File: src/rtl/vector_read_module.sv
// Memory-to-register load engine: issues sequential reads from a synchronous
// data memory and assembles the returned words into a vector or a scalar.
module vector_read_module #(
    parameter int unsigned I = 20,
    parameter int unsigned L = 32,
    parameter int unsigned A = 10
) (
    input  logic                clk,
    input  logic                rst,
    input  logic                start,
    input  logic                op_type,
    input  logic [A-1:0]        base_address,
    input  logic [L-1:0]        read_data,
    output logic [A-1:0]        read_address,
    output logic                read_en,
    output logic [I-1:0][L-1:0] vector_data,
    output logic [L-1:0]        scalar_data,
    output logic                busy,
    output logic                finished
);

    typedef enum logic [1:0] {IDLE, ISSUE, DRAIN} state_t;

    localparam logic [A-1:0] LAST_VEC = A'(I - 1);

    state_t       state_q, state_d;
    logic         op_q;
    logic [A-1:0] base_q;
    logic [A-1:0] count_q;
    logic [A-1:0] last_idx;
    logic         cap_valid_q;
    logic [A-1:0] cap_idx_q;

    assign last_idx = op_q ? LAST_VEC : '0;

    always_ff @(posedge clk or posedge rst) begin
        if (rst) begin
            state_q <= IDLE;
        end else begin
            state_q <= state_d;
        end
    end

    // Address and control outputs are decoded from state so reset clears them at once.
    always_comb begin
        state_d      = state_q;
        read_en      = 1'b0;
        read_address = '0;
        busy         = 1'b0;
        case (state_q)
            IDLE: begin
                if (start) state_d = ISSUE;
            end
            ISSUE: begin
                read_en      = 1'b1;
                read_address = base_q + count_q;
                busy         = 1'b1;
                if (count_q == last_idx) state_d = DRAIN;
            end
            DRAIN: begin
                busy    = 1'b1;
                state_d = IDLE;
            end
            default: state_d = IDLE;
        endcase
    end

    always_ff @(posedge clk or posedge rst) begin
        if (rst) begin
            op_q    <= 1'b0;
            base_q  <= '0;
            count_q <= '0;
        end else if (state_q == IDLE && start) begin
            op_q    <= op_type;
            base_q  <= base_address;
            count_q <= '0;
        end else if (state_q == ISSUE) begin
            count_q <= count_q + 1'b1;
        end
    end

    // Returned word lines up with the address issued one cycle earlier.
    always_ff @(posedge clk or posedge rst) begin
        if (rst) begin
            cap_valid_q <= 1'b0;
            cap_idx_q   <= '0;
            vector_data <= '0;
            scalar_data <= '0;
            finished    <= 1'b0;
        end else begin
            cap_valid_q <= read_en;
            cap_idx_q   <= count_q;
            finished    <= (state_q == DRAIN);
            if (cap_valid_q) begin
                if (op_q) begin
                    for (int unsigned k = 0; k < I; k++) begin
                        if (cap_idx_q == A'(k)) vector_data[k] <= read_data;
                    end
                end else begin
                    scalar_data <= read_data;
                end
            end
        end
    end

endmodule

File: config.mk
export PLATFORM = asap7
export DESIGN_NAME = vector_read_module
export DESIGN_NICKNAME = d
export VERILOG_FILES = /design/src/rtl/vector_read_module.sv
export SDC_FILE = /design/constraint.sdc
export NUM_CORES = 1
export LEC_CHECK = 0
export ABC_AREA = 1
export CORE_MARGIN = 1
export CORE_UTILIZATION = 47
export CORNER = TC
export CTS_CLUSTER_SIZE = 30
export DETAILED_ROUTE_END_ITERATION = 10
export DONT_BUFFER_PORTS = 1
export PLACE_DENSITY_LB_ADDON = 0.05
export RECOVER_POWER = 100
export SLEW_MARGIN = 20
export SYNTH_ARGS = -nofsm -noshare
export SYNTH_HDL_FRONTEND = slang
export SYNTH_SLANG_ARGS = --single-unit
File: constraint.sdc
# times in ps, capacitances in fF
create_clock -name clk -period 3070 [get_ports clk]
set_input_delay 0 -clock clk [delete_from_list [all_inputs] [get_ports clk]]
set_output_delay 0 -clock clk [all_outputs]
set_load 5 [all_outputs]
# Word level (Yosys, flattened, before mapping)
# Cells that the tools add are included.
[classes] addsub=2 n_eq_ne=24 muxes=9 bitwise_logic=1 n_reduce_logical=27
[op_table] cell="equality test 10 x 4 -> 1 bit (second input constant)" count=8
[op_table] cell="AND reduction 3 bit" count=20
[op_table] cell="equality test 10 x 3 -> 1 bit (second input constant)" count=4
[op_table] cell="equality test 10 x 5 -> 1 bit (second input constant)" count=4
[op_table] cell="2-to-1 mux 10 bit" count=3
[op_table] cell="equality test 10 x 2 -> 1 bit (second input constant)" count=2
[op_table] cell="adder 10 x 1 -> 10 bit (second input constant)" count=1
[op_table] cell="adder 10 bit" count=1
[op_table] cell="equality test 10 x 1 -> 1 bit (second input constant)" count=1
[op_table] cell="equality test 10 x 5 -> 1 bit" count=1
[op_table] cell="logical NOT 10 bit" count=1
[op_table] cell="2-to-1 mux 5 bit" count=1
[op_table] cell="2-to-1 mux 2 bit" count=2
[op_table] cell="inequality test 2 bit (second input constant)" count=2
[op_table] cell="one-hot mux 2 bit (2 select lines)" count=1
[op_table] cell="AND reduction 2 bit" count=2
[op_table] cell="equality test 2 x 1 -> 1 bit (second input constant)" count=1
[op_table] cell="equality test 2 bit (second input constant)" count=1
[op_table] cell="logical NOT 2 bit" count=1
[op_table] cell="2-to-1 mux 1 bit" count=2
[op_table] cell="nonzero test 2 bit" count=1
[op_table] cell="OR reduction 2 bit" count=1
[op_table] cell="logical AND 1 bit" count=1
[op_table] cell="inverter 1 bit" count=1
[totals] regBits=707 in_bits=46 output_inout_bits=685 wordCells=91

# Logic depth before layout (Yosys ltp)
# Gate-level depths: netlist (run 1).
[logic_depth] depth_word=4 ltp_mapped=10 mapped_depth_nobuf=9

# Least setup slack after synthesis (run 1)
# No wires, ideal clock.
[synth_timing] path_kind="register to register" startpoint="register op_q" endpoint="register vector_data[103] in the netlist's numbering" setup_ps=26.9 t_arrival_ps=280.0 required_ps=3043.1 slack_ps=2763.1 path_stages_with_launch=10 path_buffers=2 period_less_slack_ps=306.9 path_cell_list="DFFASRHQNx1 -> INVx2 -> AND4x1 -> AND3x1 -> BUFx6f -> NAND2x2 -> NOR2x2 -> BUFx12f -> NAND2x1 -> OAI21x1"
[synth_via] elab_chain_cells=1
[synth_lines] item="start: declaration" line="27" text="logic op_q;"
[synth_lines] item="start signal: assignment" line="74" text="op_q <= op_type;"
[synth_lines] item="AND reduction 3 bit (no line)"
[synth_lines] item="end signal: indexed assignment" line="97" text="if (cap_idx_q == A'(k)) vector_data[k] <= read_data;"
[synth_lines] item="end: declaration" line="16" text="output logic [I-1:0][L-1:0] vector_data,"
# No other way between the ends.
# A chain may end at the register's enable or synchronous reset.

==> flow_summary.rst, run 1 <==
.. list-table::
   :header-rows: 1

   * - Metric
     - Value
   * - Outcome
     - finished with violations
   * - Violations in the final reports
     - max-capacitance violations, max-slew violations
   * - Worst setup path class
     - input port to async pin
   * - Maximum root-to-sink buffer count
     - 3
   * - Endpoint kind of the worst setup timing path
     - async pin
   * - Worst endpoint required time
     - between 3000 and 4000 ps
   * - Xor-xnor portion of the synthesized cell area
     - less than 1%
   * - DRC viols
     - 0
   * - Cell Area, Synth
     - approximately 460 sq um
   * - Highest-count cells in the layout ignoring fill and taps
     - INVx1_ASAP7_75t_R (744), DFFASRHQNx1_ASAP7_75t_R (707), TIEHIx1_ASAP7_75t_R (707), NOR2x1_ASAP7_75t_R (455), AO21x1_ASAP7_75t_R (437)
   * - Vias after detailed routing
     - 30600
   * - Unique masters post-synth
     - 29
   * - Count of max-cap constraint violations
     - 1
   * - Number of post-CTS setup repair buffers
     - 0
   * - Final Net Count
     - about 4100
   * - Count of input and output buffers
     - 0
   * - Remaining max-slew budget at the tightest pin
     - -131%
   * - Clk root buf
     - BUFx8_ASAP7_75t_R
   * - Width of the chip
     - roughly 33 um
   * - Via density per instance
     - roughly 7.0
   * - Number of standard cells after synthesis
     - around 3100
   * - VDD IR-drop max
     - 0.618 mV
   * - Number of iterations in the first detailed-routing pass
     - 4
   * - Most common cell after layout, fill and taps aside
     - INVx1_ASAP7_75t_R
   * - Relative area change from synthesis to final layout
     - 13.0%
   * - Count of standard-cell rows
     - 116
   * - Crit path setup slack, layout
     - ~2200 ps
   * - Hold Path Class
     - input port to flop
   * - Wire length of the first global-routing pass
     - 17500 um
   * - Clock slew at the register clock pins of the worst setup and hold paths
     - between 15 and 20 ps
   * - Total setup violations reported at the end of the flow
     - 0
   * - Leakage power
     - 345 nW
   * - Most common cell on crit path
     - BUFx2_ASAP7_75t_R
   * - Aggregate global routing overflow
     - 0
   * - Iteration-0 DRC count of the detailed router
     - about 630
   * - Proportion of layout cells with a drive suffix above 1
     - a little under an eighth
   * - Simple logic cell fraction of the synthesized area
     - between 15 and 20%
   * - Register area share after synthesis
     - slightly below 60%
   * - Die footprint
     - 1120 sq um
   * - Number of nets still failing antenna checks after routing
     - 0
   * - Number of non-filler instances in the completed layout
     - approximately 4400
   * - Peak clock frequency supported by timing
     - between 1 and 1.5 GHz
   * - Final max-slew violation count
     - roughly 240
   * - Vias in the first global route
     - 26800
   * - I/O Pins
     - around 730
   * - Critical Path Start Type
     - input port
   * - Final clock skew
     - approximately 10 ps
   * - Post-synthesis compound-gate area fraction
     - approximately 15%
   * - Average cell area after synthesis
     - 0.148 sq um
   * - Unrepaired setup endpoints after global routing
     - no
   * - Adder and majority cell fraction of the synthesized area
     - less than 1%
   * - Avg WL per Cell
     - roughly 2.8 um
   * - Sum of internal, switching and leakage power
     - roughly 1.1 mW
   * - Largest fanout of any net on the critical path
     - 146
   * - Cell with the biggest individual delay on the critical path
     - BUFx2_ASAP7_75t_R
   * - Total negative slack for setup checks
     - 0 ps
   * - Transition time at the pin with the least slew margin
     - between 700 and 800 ps
   * - Series of cell instances along the critical path
     - BUFx2 -> BUFx2 -> BUFx2 -> BUFx2 -> INVx4 -> BUFx2 -> BUFx2 -> BUFx2 -> BUFx2 -> BUFx2 -> BUFx2 -> BUFx2 -> BUFx2
   * - Wire length after detailed routing
     - 12300 um
   * - Number of buffers created by CTS
     - 40
   * - Number of antenna repair diodes
     - 0
   * - Main combinational cell family by area after synthesis
     - compound AO/OA/AOI/OAI gates
   * - Peak per-stage delay on the critical path
     - roughly 220 ps
   * - Final count of hold timing violations
     - 0
   * - Gr usage total
     - 12.9%
   * - Worst reg2reg setup slack
     - 2470 ps
   * - Number of buffers added to fix hold violations after cts
     - between 300 and 400
   * - DIE HEIGHT
     - between 30 and 40 um
   * - Pwr per Cell Area
     - about 2000 nW/um^2
   * - CP arrival
     - a little under 1000 ps
   * - Detailed Place HPWL
     - a little under 9000 um
   * - Post-layout min period
     - just under 900 ps
   * - Placement Setup Slack
     - 2600 ps
   * - Clock sink count
     - 707
   * - Maximum number of pins on one net before global-route repair
     - approximately 150
   * - Period utilization
     - between 20% and 30%
   * - Fillers
     - around 5300
   * - Final worst hold slack
     - 9.04 ps
   * - Storage element area
     - roughly 270 sq um
   * - CTS tree
     - built
   * - Flop and latch count out of synthesis
     - slightly above 700
   * - Yosys warnings
     - 1
   * - H-tree depth
     - 2
   * - Last weighted congestion value of the routability-driven placer
     - 0.597
   * - Initial core utilization
     - roughly 47%
   * - Clock insertion delay at the later pin of the skew report
     - between 90 and 100 ps
   * - Area taken by multi-input logic gates
     - about 140 sq um
   * - Floorplan Core Area
     - 983 sq um
   * - Placed Instances
     - around 4000
-- final cells by class --
cell class	instances	share of cell area, %
Tie cell	707	5.89
Clock inverter	4	0.0583
Inverter	746	6.23
Multi-Input combinational cell	1516	27.1
Timing Repair Buffer	356	4.95
Tap cell	291	1.62
Clock buffer	64	3.05
Sequential cell	707	51.1
-- where the power goes --
part	switching (mW)	internal [mW]	leakage (nW)
combinational	0.314	0.106	193
sequential	0.0537	0.387	126
clock	0.0946	0.108	24.8
total	0.462	0.602	345
-- per-stage QoR --
step	area (sq um)	util, %
after global placement	486	49.4
final	525	53.4
after floorplan	495	-
after CTS	525	53.4
after detailed placement	486	49.4
after global routing	525	53.4
-- kinds of logic (layout without fill, tap and decap cells) --
group,Yosys count,after routing
compound gates,724,724
xor+xnor,5,5
fa+ha+maj,1,1
buf+inv,921,1170
flops,707,707
other cells,1,707
simple gates,786,786
-- per-layer routing --
metal  track usage, %  routed length, um  part of all wire (%)
M2               28.7               4130                    34
M6                  0                  3                 0.024
M7             0.0947                 10                 0.081
M4               8.13               2100                    17
M3               24.1               5460                    44
M5               3.18                594                   4.8
-- cells in the mapped netlist --
cell type,number,share of area (%)
OAI22x1_ASAP7_75t_R,1,0.031
NOR2x1_ASAP7_75t_R,448,8.4
OR3x1_ASAP7_75t_R,1,0.019
AND3x1_ASAP7_75t_R,14,0.26
FAx1_ASAP7_75t_R,1,0.044
OAI21x1_ASAP7_75t_R,264,6.6
DFFASRHQNx1_ASAP7_75t_R,707,58
INVx2_ASAP7_75t_R,1,0.013
NAND2x1_ASAP7_75t_R,275,5.2
INVx1_ASAP7_75t_R,745,7.0
AOI21x1_ASAP7_75t_R,10,0.25
BUFx3_ASAP7_75t_R,70,1.3
BUFx6f_ASAP7_75t_R,27,0.85
AO21x1_ASAP7_75t_R,437,8.2
NOR2x2_ASAP7_75t_R,8,0.25
XNOR2x2_ASAP7_75t_R,2,0.069
NOR3x1_ASAP7_75t_R,2,0.069
NAND2x2_ASAP7_75t_R,12,0.38
XOR2x2_ASAP7_75t_R,3,0.10
BUFx12f_ASAP7_75t_R,27,1.5
AO32x1_ASAP7_75t_R,5,0.13
TIEHIx1_ASAP7_75t_R,1,0.0094
BUFx2_ASAP7_75t_R,51,0.80
AND4x1_ASAP7_75t_R,3,0.066
AO22x1_ASAP7_75t_R,1,0.028
AND2x2_ASAP7_75t_R,14,0.26
OA21x2_ASAP7_75t_R,6,0.13
OR2x2_ASAP7_75t_R,6,0.11
NAND3x1_ASAP7_75t_R,3,0.10
-- final timing paths --
kind | cells after the start | end | start
hold reg to reg | 1 | vector_data[4]$_DFFE_PP0P_ | vector_data[4]$_DFFE_PP0P_
hold / removal | 4 | vector_data[143]$_DFFE_PP0P_ | read_data[15]
setup / recovery | 13 | vector_data[457]$_DFFE_PP0P_ | rst
max in group clk | 10 | vector_data[598]$_DFFE_PP0P_ | op_q$_DFFE_PP0P_
min in group asynchronous | 7 | vector_data[613]$_DFFE_PP0P_ | rst
setup reg to reg | 10 | vector_data[598]$_DFFE_PP0P_ | op_q$_DFFE_PP0P_
-- registers in the layout (all words and copies together) (netlist names) --
| register | flops |
|---|---|
| cap_idx_q | 10 |
| count_q | 10 |
| base_q | 10 |
| finished | 1 |
| state_q | 2 |
| op_q | 1 |
| cap_valid_q | 1 |
| scalar_data | 32 |
| vector_data | 640 |
-- critical path, delay by kind of cell --
| family | cells | cell delay, ps |
|---|---|---|
| buffers and inverters | 13 | 832 |
No activity file was read; power rests on OpenSTA's default activity.
==> run 2: changes to the inputs <==
clock period = 875 ps   (was 3070 ps; I/O delays follow)
==> run 2 against run 1 <==
Effect of this change: the run still ends with max-capacitance violations, max-slew violations unresolved; sequential power grew to 3.5 times the previous value; setup slack got worse by 1900 ps; core utilization is 0.098 points lower; first-iteration DRC count is 24% higher; non-clock buffer count shrank 8; cell area shrank 0.18%; total power increased to 3.5 times the previous value; clock skew is 0.30 ps higher; critical endpoint is now vector_data[558]$_DFFE_PP0P_; largest power group unchanged.
==> flow_summary.rst, run 2 (synthesis results as in run 1) <==
.. list-table::
   :header-rows: 1

   * - Metric
     - Value
   * - Outcome
     - finished with violations (unchanged)
   * - Violations in the final reports
     - max-capacitance violations, max-slew violations (unchanged)
   * - Avg WL per Cell
     - 2.82 um (was 2.80 um)
   * - Unrepaired setup endpoints after global routing
     - no (unchanged)
   * - Final worst hold slack
     - 5.85 ps (was 9.04 ps)
   * - Last weighted congestion value of the routability-driven placer
     - 0.593 (was 0.597)
   * - Vias in the first global route
     - 26300 (was 26800)
   * - Hold endpoint
     - vector_data[528]$_DFFE_PP0P_ (was vector_data[143]$_DFFE_PP0P_)
   * - Clk root buf
     - BUFx8_ASAP7_75t_R (unchanged)
   * - Pwr per Cell Area
     - 7080 nW/um^2 (was 2030 nW/um^2)
   * - Wire length after detailed routing
     - 12400 um (was 12300 um)
   * - Internal Pwr Total
     - 2.09 mW (was 0.602 mW)
   * - Final count of hold timing violations
     - 0 (unchanged)
   * - Width of the chip
     - 33.4 um (unchanged)
   * - Peak clock frequency supported by timing
     - roughly 1.7 GHz
   * - Initial core utilization
     - 47.3% (unchanged)
   * - Critical Path Source
     - op_q$_DFFE_PP0P_ (was rst)
   * - Hold path startpoint
     - read_data[16] (was read_data[15])
   * - Final clock skew
     - 10.3 ps (was 9.99 ps)
   * - Highest-count cells in the layout ignoring fill and taps
     - INVx1_ASAP7_75t_R (745), DFFASRHQNx1_ASAP7_75t_R (707), TIEHIx1_ASAP7_75t_R (707), NOR2x1_ASAP7_75t_R (456), AO21x1_ASAP7_75t_R (437) (was INVx1_ASAP7_75t_R (744), DFFASRHQNx1_ASAP7_75t_R (707), TIEHIx1_ASAP7_75t_R (707), NOR2x1_ASAP7_75t_R (455), AO21x1_ASAP7_75t_R (437))
   * - Relative area change from synthesis to final layout
     - 12.7% (was 13.0%)
   * - Number of nets still failing antenna checks after routing
     - 0 (unchanged)
   * - Switching part of the total
     - 43.7% (was 43.4%)
   * - Leading registers by flop count
     - vector_data x640, scalar_data x32 (unchanged)
   * - Worst endpoint required time
     - 952 ps (was 3184 ps)
   * - Period utilization
     - around two thirds
   * - Total negative slack for setup checks
     - 0 ps (unchanged)
   * - Critical Path Start Type
     - flop (was input port)
   * - Total setup violations reported at the end of the flow
     - 0 (unchanged)
   * - Floorplan Core Area
     - 983 sq um (unchanged)
   * - CTS tree
     - built (unchanged)
   * - Placed Instances
     - 3995 (was 3996)
   * - Switching power summed over all nets
     - 1.62 mW (was 0.462 mW)
   * - Count of input and output buffers
     - 0 (unchanged)
   * - Crit Reg-Reg Startpoint
     - op_q$_DFFE_PP0P_ (unchanged)
   * - Proportion of layout cells with a drive suffix above 1
     - 11.1% (was 11.4%)
   * - Vias after detailed routing
     - 30900 (was 30600)
   * - CP arrival
     - 669 ps (was 985 ps)
   * - Number of iterations in the first detailed-routing pass
     - 5 (was 4)
   * - Worst setup path class
     - flop to flop (was input port to async pin)
   * - Via density per instance
     - 7.05 (was 6.97)
   * - Clock insertion delay at the later pin of the skew report
     - 98 ps (was 99 ps)
   * - VDD IR-drop max
     - 2.05 mV (was 0.618 mV)
   * - Largest fanout of any net on the critical path
     - 37 (was 146)
   * - Most common cell after layout, fill and taps aside
     - INVx1_ASAP7_75t_R (unchanged)
   * - Wire length on M2
     - 4330 um (was 4130 um)
   * - Post-layout min period
     - approximately 600 ps
   * - Wire length on M4
     - 2080 um (was 2100 um)
   * - Wire length of the first global-routing pass
     - 17400 um (was 17500 um)
   * - Leakage power
     - 343 nW (was 345 nW)
   * - H-tree depth
     - 2 (unchanged)
   * - Clock Power Share
     - 18.9% (was 19.1%)
   * - Number of non-filler instances in the completed layout
     - 4385 (was 4391)
   * - Transition time at the pin with the least slew margin
     - 552 ps (was 740 ps)
   * - Worst reg2reg setup slack
     - 283 ps (was 2470 ps)
   * - Number of antenna repair diodes
     - 0 (unchanged)
   * - Largest Register
     - vector_data (unchanged)
   * - Hold Path Class
     - input port to flop (unchanged)
   * - Maximum number of pins on one net before global-route repair
     - 151 (was 147)
   * - Final max-slew violation count
     - 309 (was 238)
   * - DIE HEIGHT
     - 33.4 um (unchanged)
   * - Count of standard-cell rows
     - 116 (unchanged)
   * - Iteration-0 DRC count of the detailed router
     - 786 (was 633)
   * - Length of routed M3 wiring
     - 5400 um (was 5460 um)
   * - DRC viols
     - 0 (unchanged)
   * - Final Net Count
     - 4113 (was 4121)
   * - Number of post-CTS setup repair buffers
     - 0 (unchanged)
   * - R2R Path End
     - vector_data[558]$_DFFE_PP0P_ (was vector_data[598]$_DFFE_PP0P_)
   * - Maximum root-to-sink buffer count
     - 3 (unchanged)
   * - Die footprint
     - 1120 sq um (unchanged)
   * - Sequential cell fraction of total power
     - 41.5% (was 41.4%)
   * - Clock sink count
     - 707 (unchanged)
   * - Detailed Place HPWL
     - 8700 um (was 8740 um)
   * - Aggregate global routing overflow
     - 0 (unchanged)
   * - Depth of the worst hold-timing path
     - 7 (was 4)
   * - Sum of internal, switching and leakage power
     - 3.71 mW (was 1.06 mW)
   * - Combinational Power Share
     - 39.6% (was 39.5%)
   * - Number of cells on the worst reg-to-reg path
     - 10 (unchanged)
   * - Gr usage total
     - 12.8% (was 12.9%)
   * - Remaining max-slew budget at the tightest pin
     - -72.6% (was -131%)
   * - Endpoint kind of the worst setup timing path
     - flop (was async pin)
   * - Number of flip-flops under the largest register name
     - 640 (unchanged)
   * - Number of buffers created by CTS
     - 40 (unchanged)
   * - Count of max-cap constraint violations
     - 1 (unchanged)
   * - Clock slew at the register clock pins of the worst setup and hold paths
     - 18 ps (was 16 ps)
   * - I/O Pins
     - 731 (unchanged)
## run 2: layer usage
metal	GRT usage, %	part of all wire (%)
M2	30.1	35
M3	23.4	44
M4	7.59	17
M5	3.02	4.5
M6	0	0.016
M7	0	0.032
## run 2: how the worst max path moves through the flow
stage,to,cells past startpoint
after floorplan,base_q[0]$_DFFE_PP0P_,1
after global placement,vector_data[572]$_DFFE_PP0P_,8
after detailed placement,vector_data[565]$_DFFE_PP0P_,8
after CTS,vector_data[558]$_DFFE_PP0P_,10
after global routing,vector_data[558]$_DFFE_PP0P_,10
final,vector_data[558]$_DFFE_PP0P_,10
## run 2: power groups by stage
stage          clock, mW  combinational, mW  sequential [mW]
2_1_floorplan          0               1.26             1.54
3_3_place_gp           0               1.39             1.56
3_5_place_dp           0               1.40             1.56
4_1_cts            0.706               1.48             1.54
5_1_grt            0.733               1.53             1.56
6_report           0.701               1.47             1.54
## run 2: worst max-delay path, cell delays in order (launching register included)
cell	delay, ps
DFFASRHQNx1_ASAP7_75t_R	79
INVx2_ASAP7_75t_R	16
AND4x1_ASAP7_75t_R	44
AND3x1_ASAP7_75t_R	51
NAND2x2_ASAP7_75t_R	17
NOR2x1_ASAP7_75t_R	159
BUFx2_ASAP7_75t_R	115
NAND2x1_ASAP7_75t_R	18
BUFx2_ASAP7_75t_R	26
OAI21x1_ASAP7_75t_R	7
BUFx2_ASAP7_75t_R	23
## run 2: repair_timing
| action | 4_1_cts | 5_1_grt |
|---|---|---|
| hold buffers | 308 | 2 |
| setup endpoints to repair | 0 | 0 |
| endpoints found under the hold margin | 881 | 116 |
## run 2: layout make-up
class                   count  area, sq um
tie cells                 707         30.9
clock buffers              67         15.7
fillers                  5367          459
multi-input cells        1516          142
clock inverters             3        0.539
flip-flops and latches    707          268
inverters                 746         32.6
repair buffers            348         25.4
well taps                 291         8.49
## run 2: through the flow
stage	area (sq um)	utilization (%)	worst slack, ps
6_report	524	53.3	283
5_1_grt	524	53.3	261
4_1_cts	525	53.4	379
3_5_place_dp	486	49.4	412
3_3_place_gp	486	49.4	416
2_1_floorplan	495	-	222
==> run 3: changes to the inputs <==
ABC_AREA = 0   (was 1)
clock period = 610 ps   (was 875 ps; I/O delays follow)
==> run 3 against run 2 <==
Effect of this change: the flow still finishes with violations (max-capacitance violations, max-slew violations); largest cell class unchanged; combinational power grew to 2.9 times the previous value; first-iteration DRC count is 7.5% higher; synthesized cell count increased by 1.7%; worst hold slack lost 0.48 ps; die area rose by 2.2%; cell area increased by 0.47%; clock power is 48% higher; area after synthesis is 2.4% higher; via count grew 12%; global-route usage is 2.1 points higher; fmax grew 16%.
==> flow_summary.rst, run 3 <==
.. list-table::
   :header-rows: 1

   * - Metric
     - Value
   * - Pwr per Cell Area
     - 14900 nW/um^2 (was 7080 nW/um^2)
   * - Clock sink count
     - 707 (unchanged)
   * - Number of nets still failing antenna checks after routing
     - 0 (unchanged)
   * - Relative area change from synthesis to final layout
     - 10.6% (was 12.7%)
   * - Count of standard-cell rows
     - 117 (was 116)
   * - Vias in the first global route
     - 28700 (was 26300)
   * - Violations in the final reports
     - max-capacitance violations, max-slew violations (unchanged)
   * - Post-layout instance area
     - 526 sq um (was 524 sq um)
   * - Outcome
     - finished with violations (unchanged)
   * - CTS tree
     - built (unchanged)
   * - Final Net Count
     - 4028 (was 4113)
   * - Clock insertion delay at the later pin of the skew report
     - 100 ps (was 98 ps)
   * - Endpoint kind of the worst setup timing path
     - flop (unchanged)
   * - Most frequent cells after synthesis
     - DFFASRHQNx1_ASAP7_75t_R (707), INVx1_ASAP7_75t_R (696), OA21x2_ASAP7_75t_R (688), AO21x1_ASAP7_75t_R (679), BUFx2_ASAP7_75t_R (128) (was INVx1_ASAP7_75t_R (745), DFFASRHQNx1_ASAP7_75t_R (707), NOR2x1_ASAP7_75t_R (448), AO21x1_ASAP7_75t_R (437), NAND2x1_ASAP7_75t_R (275))
   * - Die footprint
     - 1140 sq um (was 1120 sq um)
   * - Share of synthesized flip-flops with an asynchronous set or reset
     - 100% (unchanged)
   * - Total setup violations reported at the end of the flow
     - 0 (unchanged)
   * - Vias after detailed routing
     - 34700 (was 30900)
   * - Iteration-0 DRC count of the detailed router
     - 845 (was 786)
   * - Wire length on M2
     - 4690 um (was 4330 um)
   * - Total negative slack for setup checks
     - 0 ps (unchanged)
   * - Last weighted congestion value of the routability-driven placer
     - 0.593 (about the same)
   * - Via density per instance
     - 8.06 (was 7.05)
   * - Initial core utilization
     - 47.4% (was 47.3%)
   * - Wire length after detailed routing
     - 14800 um (was 12400 um)
   * - Worst setup path class
     - flop to flop (unchanged)
   * - CP arrival
     - 589 ps (was 669 ps)
   * - Total placed instance area
     - 488 sq um (was 486 sq um)
   * - Number of buffers created by CTS
     - 40 (unchanged)
   * - Remaining max-slew budget at the tightest pin
     - -80.2% (was -72.6%)
   * - Top-count cell post-synth
     - DFFASRHQNx1_ASAP7_75t_R (was INVx1_ASAP7_75t_R)
   * - Gr usage total
     - 15.0% (was 12.8%)
   * - Yosys warnings
     - 1 (unchanged)
   * - Most common cell on crit path
     - BUFx2_ASAP7_75t_R (unchanged)
   * - Number of cells on the worst reg-to-reg path
     - 7 (was 10)
   * - Clock slew at the register clock pins of the worst setup and hold paths
     - 19 ps (was 18 ps)
   * - Depth of the worst hold-timing path
     - 4 (was 7)
   * - Final count of hold timing violations
     - 0 (unchanged)
   * - I/O Pins
     - 731 (unchanged)
   * - Post-synthesis cell type with the largest combined area
     - DFFASRHQNx1_ASAP7_75t_R (unchanged)
   * - Width of the chip
     - 33.8 um (was 33.4 um)
   * - DRC viols
     - 0 (unchanged)
   * - DIE HEIGHT
     - 33.8 um (was 33.4 um)
   * - Final max-slew violation count
     - 526 (was 309)
   * - Detailed Place HPWL
     - 9470 um (was 8700 um)
   * - Largest Register
     - vector_data (unchanged)
   * - Largest fanout of any net on the critical path
     - 92 (was 37)
   * - Transition time at the pin with the least slew margin
     - 577 ps (was 552 ps)
   * - VDD IR-drop max
     - 4.61 mV (was 2.05 mV)
   * - Critical Path Start Type
     - flop (unchanged)
   * - Area share of the leading cell type in the synthesized netlist
     - 56.4% (was 57.7%)
   * - Unique masters post-synth
     - 40 (was 29)
   * - Wire length of the first global-routing pass
     - 20600 um (was 17400 um)
   * - Highest-count cells in the layout ignoring fill and taps
     - DFFASRHQNx1_ASAP7_75t_R (707), TIEHIx1_ASAP7_75t_R (707), INVx1_ASAP7_75t_R (697), OA21x2_ASAP7_75t_R (688), AO21x1_ASAP7_75t_R (679) (was INVx1_ASAP7_75t_R (745), DFFASRHQNx1_ASAP7_75t_R (707), TIEHIx1_ASAP7_75t_R (707), NOR2x1_ASAP7_75t_R (456), AO21x1_ASAP7_75t_R (437))
   * - Number of antenna repair diodes
     - 0 (unchanged)
   * - H-tree depth
     - 2 (unchanged)
   * - Worst endpoint required time
     - 687 ps (was 952 ps)
   * - Sum of internal, switching and leakage power
     - 7.85 mW (was 3.71 mW)
   * - Proportion of layout cells with a drive suffix above 1
     - 28.5% (was 11.1%)
   * - Peak clock frequency supported by timing
     - 1.95 GHz (was 1.69 GHz)
   * - Cells taking the most area after synthesis
     - DFFASRHQNx1_ASAP7_75t_R (56%), OA21x2_ASAP7_75t_R (15%), AO21x1_ASAP7_75t_R (12%) (was DFFASRHQNx1_ASAP7_75t_R (58%), NOR2x1_ASAP7_75t_R (8.4%), AO21x1_ASAP7_75t_R (8.2%))
   * - Leading registers by flop count
     - vector_data x640, scalar_data x32 (unchanged)
   * - Peak per-stage delay on the critical path
     - 168 ps (was 159 ps)
   * - Count of max-cap constraint violations
     - 1 (unchanged)
   * - Cell with the biggest individual delay on the critical path
     - BUFx2_ASAP7_75t_R (was NOR2x1_ASAP7_75t_R)
   * - Average cell area after synthesis
     - 0.149 sq um (was 0.148 sq um)
   * - Leakage power
     - 330 nW (was 343 nW)
   * - Cell Area, Synth
     - 476 sq um (was 465 sq um)
   * - Maximum root-to-sink buffer count
     - 3 (unchanged)
   * - Count of input and output buffers
     - 0 (unchanged)
   * - Aggregate global routing overflow
     - 0 (unchanged)
   * - Clk root buf
     - BUFx8_ASAP7_75t_R (unchanged)
   * - Placement Setup Slack
     - 197 ps (was 412 ps)
   * - Flop and latch count out of synthesis
     - 707 (unchanged)
   * - Final clock skew
     - 9.64 ps (was 10.3 ps)
   * - Period utilization
     - 84.0% (was 67.7%)
   * - Wire length on M4
     - 2370 um (was 2080 um)
   * - Number of flip-flops under the largest register name
     - 640 (unchanged)
   * - Length of routed M3 wiring
     - 7150 um (was 5400 um)
   * - Maximum number of pins on one net before global-route repair
     - 149 (was 151)
   * - Hold Path Class
     - input port to flop (unchanged)
   * - Register area share after synthesis
     - 56.4% (was 57.7%)
   * - Most used flip-flop cell after synthesis
     - DFFASRHQNx1_ASAP7_75t_R (unchanged)
   * - Unrepaired setup endpoints after global routing
     - no (unchanged)
   * - Number of iterations in the first detailed-routing pass
     - 4 (was 5)
   * - Crit path setup slack, layout
     - 97.5 ps (was 283 ps)
   * - Series of cell instances along the critical path
     - INVx3 -> AND4x1 -> AND3x4 -> BUFx2 -> AO21x1 -> OA21x2 -> BUFx2 (was INVx2 -> AND4x1 -> AND3x1 -> NAND2x2 -> NOR2x1 -> BUFx2 -> NAND2x1 -> BUFx2 -> OAI21x1 -> BUFx2)
   * - Post-Route Utilization
     - 52.5% (was 53.3%)
   * - Avg WL per Cell
     - 3.44 um (was 2.82 um)
   * - Post-layout min period
     - 513 ps (was 592 ps)
   * - Floorplan Core Area
     - 1000 sq um (was 983 sq um)
   * - Number of standard cells after synthesis
     - 3199 (was 3145)
==> run 3: changes by cell type after synthesis, moves of 23 or more <==
cell	previous run	this run
NOR2x1_ASAP7_75t_R	448	5
OAI21x1_ASAP7_75t_R	264	7
INVx1_ASAP7_75t_R	745	696
OA21x2_ASAP7_75t_R	6	688
BUFx3_ASAP7_75t_R	70	36
AO21x1_ASAP7_75t_R	437	679
NAND2x1_ASAP7_75t_R	275	17
BUFx6f_ASAP7_75t_R	27	119
BUFx2_ASAP7_75t_R	51	128
BUFx12f_ASAP7_75t_R	27	4
==> run 3: layout make-up <==
type | instances | area, sq um
clock buffer | 64 | 16.3
clock inverter | 7 | 0.510
fill | 5141 | 477
inverter | 698 | 30.6
multi-input combinational | 1502 | 145
sequential | 707 | 268
tap | 293 | 8.54
tie | 707 | 30.9
timing repair buffer | 325 | 26.5
==> run 3: per-stage QoR <==
| stage | hold slack (ps) | std cells |
|---|---|---|
| 2_1_floorplan | 10.7 | 3905 |
| 3_3_place_gp | 4.99 | 3940 |
| 3_5_place_dp | 3.29 | 3940 |
| 4_1_cts | 0.196 | 4290 |
| 5_1_grt | 0.148 | 4303 |
| 6_report | 5.37 | 4303 |
==> run 3: logic make-up (layout without fill, tap and decap cells) <==
group           after synthesis  in the layout  share of synthesized area (%)
compound gates             1386           1386                           27.8
xor+xnor                     16             16                          0.546
fa+ha+maj                     6              6                          0.181
buf+inv                     989           1094                           13.0
flops                       707            707                           56.4
other cells                   1            707                        0.00920
simple gates                 94             94                           2.09
==> run 3: where the power goes <==
part / internal, mW / total, mW / switching [mW]
Combinational: 1.54 / 4.32 / 2.78
Sequential: 2.27 / 2.49 / 0.214
Clock: 0.558 / 1.04 / 0.484
Total: 4.37 / 7.85 / 3.48
==> run 3: layer usage <==
metal  vias to the layer above  share of wire [%]  track usage (%)
M2                       20000                 32             32.2
M7                           -                  0                0
M4                         598                 16             8.03
M5                          20                4.0             3.13
M6                           0              0.054                0
M3                        3136                 48             30.5
M1                       10900                  -                -
==> run 3: worst paths after layout <==
check | startpoint | to | slack (ps)
max in group asynchronous | rst | vector_data[96]$_DFFE_PP0P_ | 161
max | op_q$_DFFE_PP0P_ | vector_data[103]$_DFFE_PP0P_ | 97
min | read_data[25] | vector_data[25]$_DFFE_PP0P_ | 5
max reg2reg | op_q$_DFFE_PP0P_ | vector_data[103]$_DFFE_PP0P_ | 97
min reg2reg | count_q[9]$_DFFE_PP0P_ | cap_idx_q[9]$_DFF_PP0_ | 70
min in group asynchronous | rst | vector_data[24]$_DFFE_PP0P_ | 32
==> run 3: worst max-delay path: cells and delay by family, from the launching register on <==
family | cells | cell delay [ps]
flip-flops | 1 | 71
buffers and inverters | 3 | 199
AO/OA/AOI/OAI | 2 | 74
AND/OR/NAND/NOR | 2 | 105
==> run 3: repair_timing <==
action / CTS / global route
setup buffers: 0 / 0
hold buffers: 279 / 2
endpoints found under the hold margin: 1016 / 4
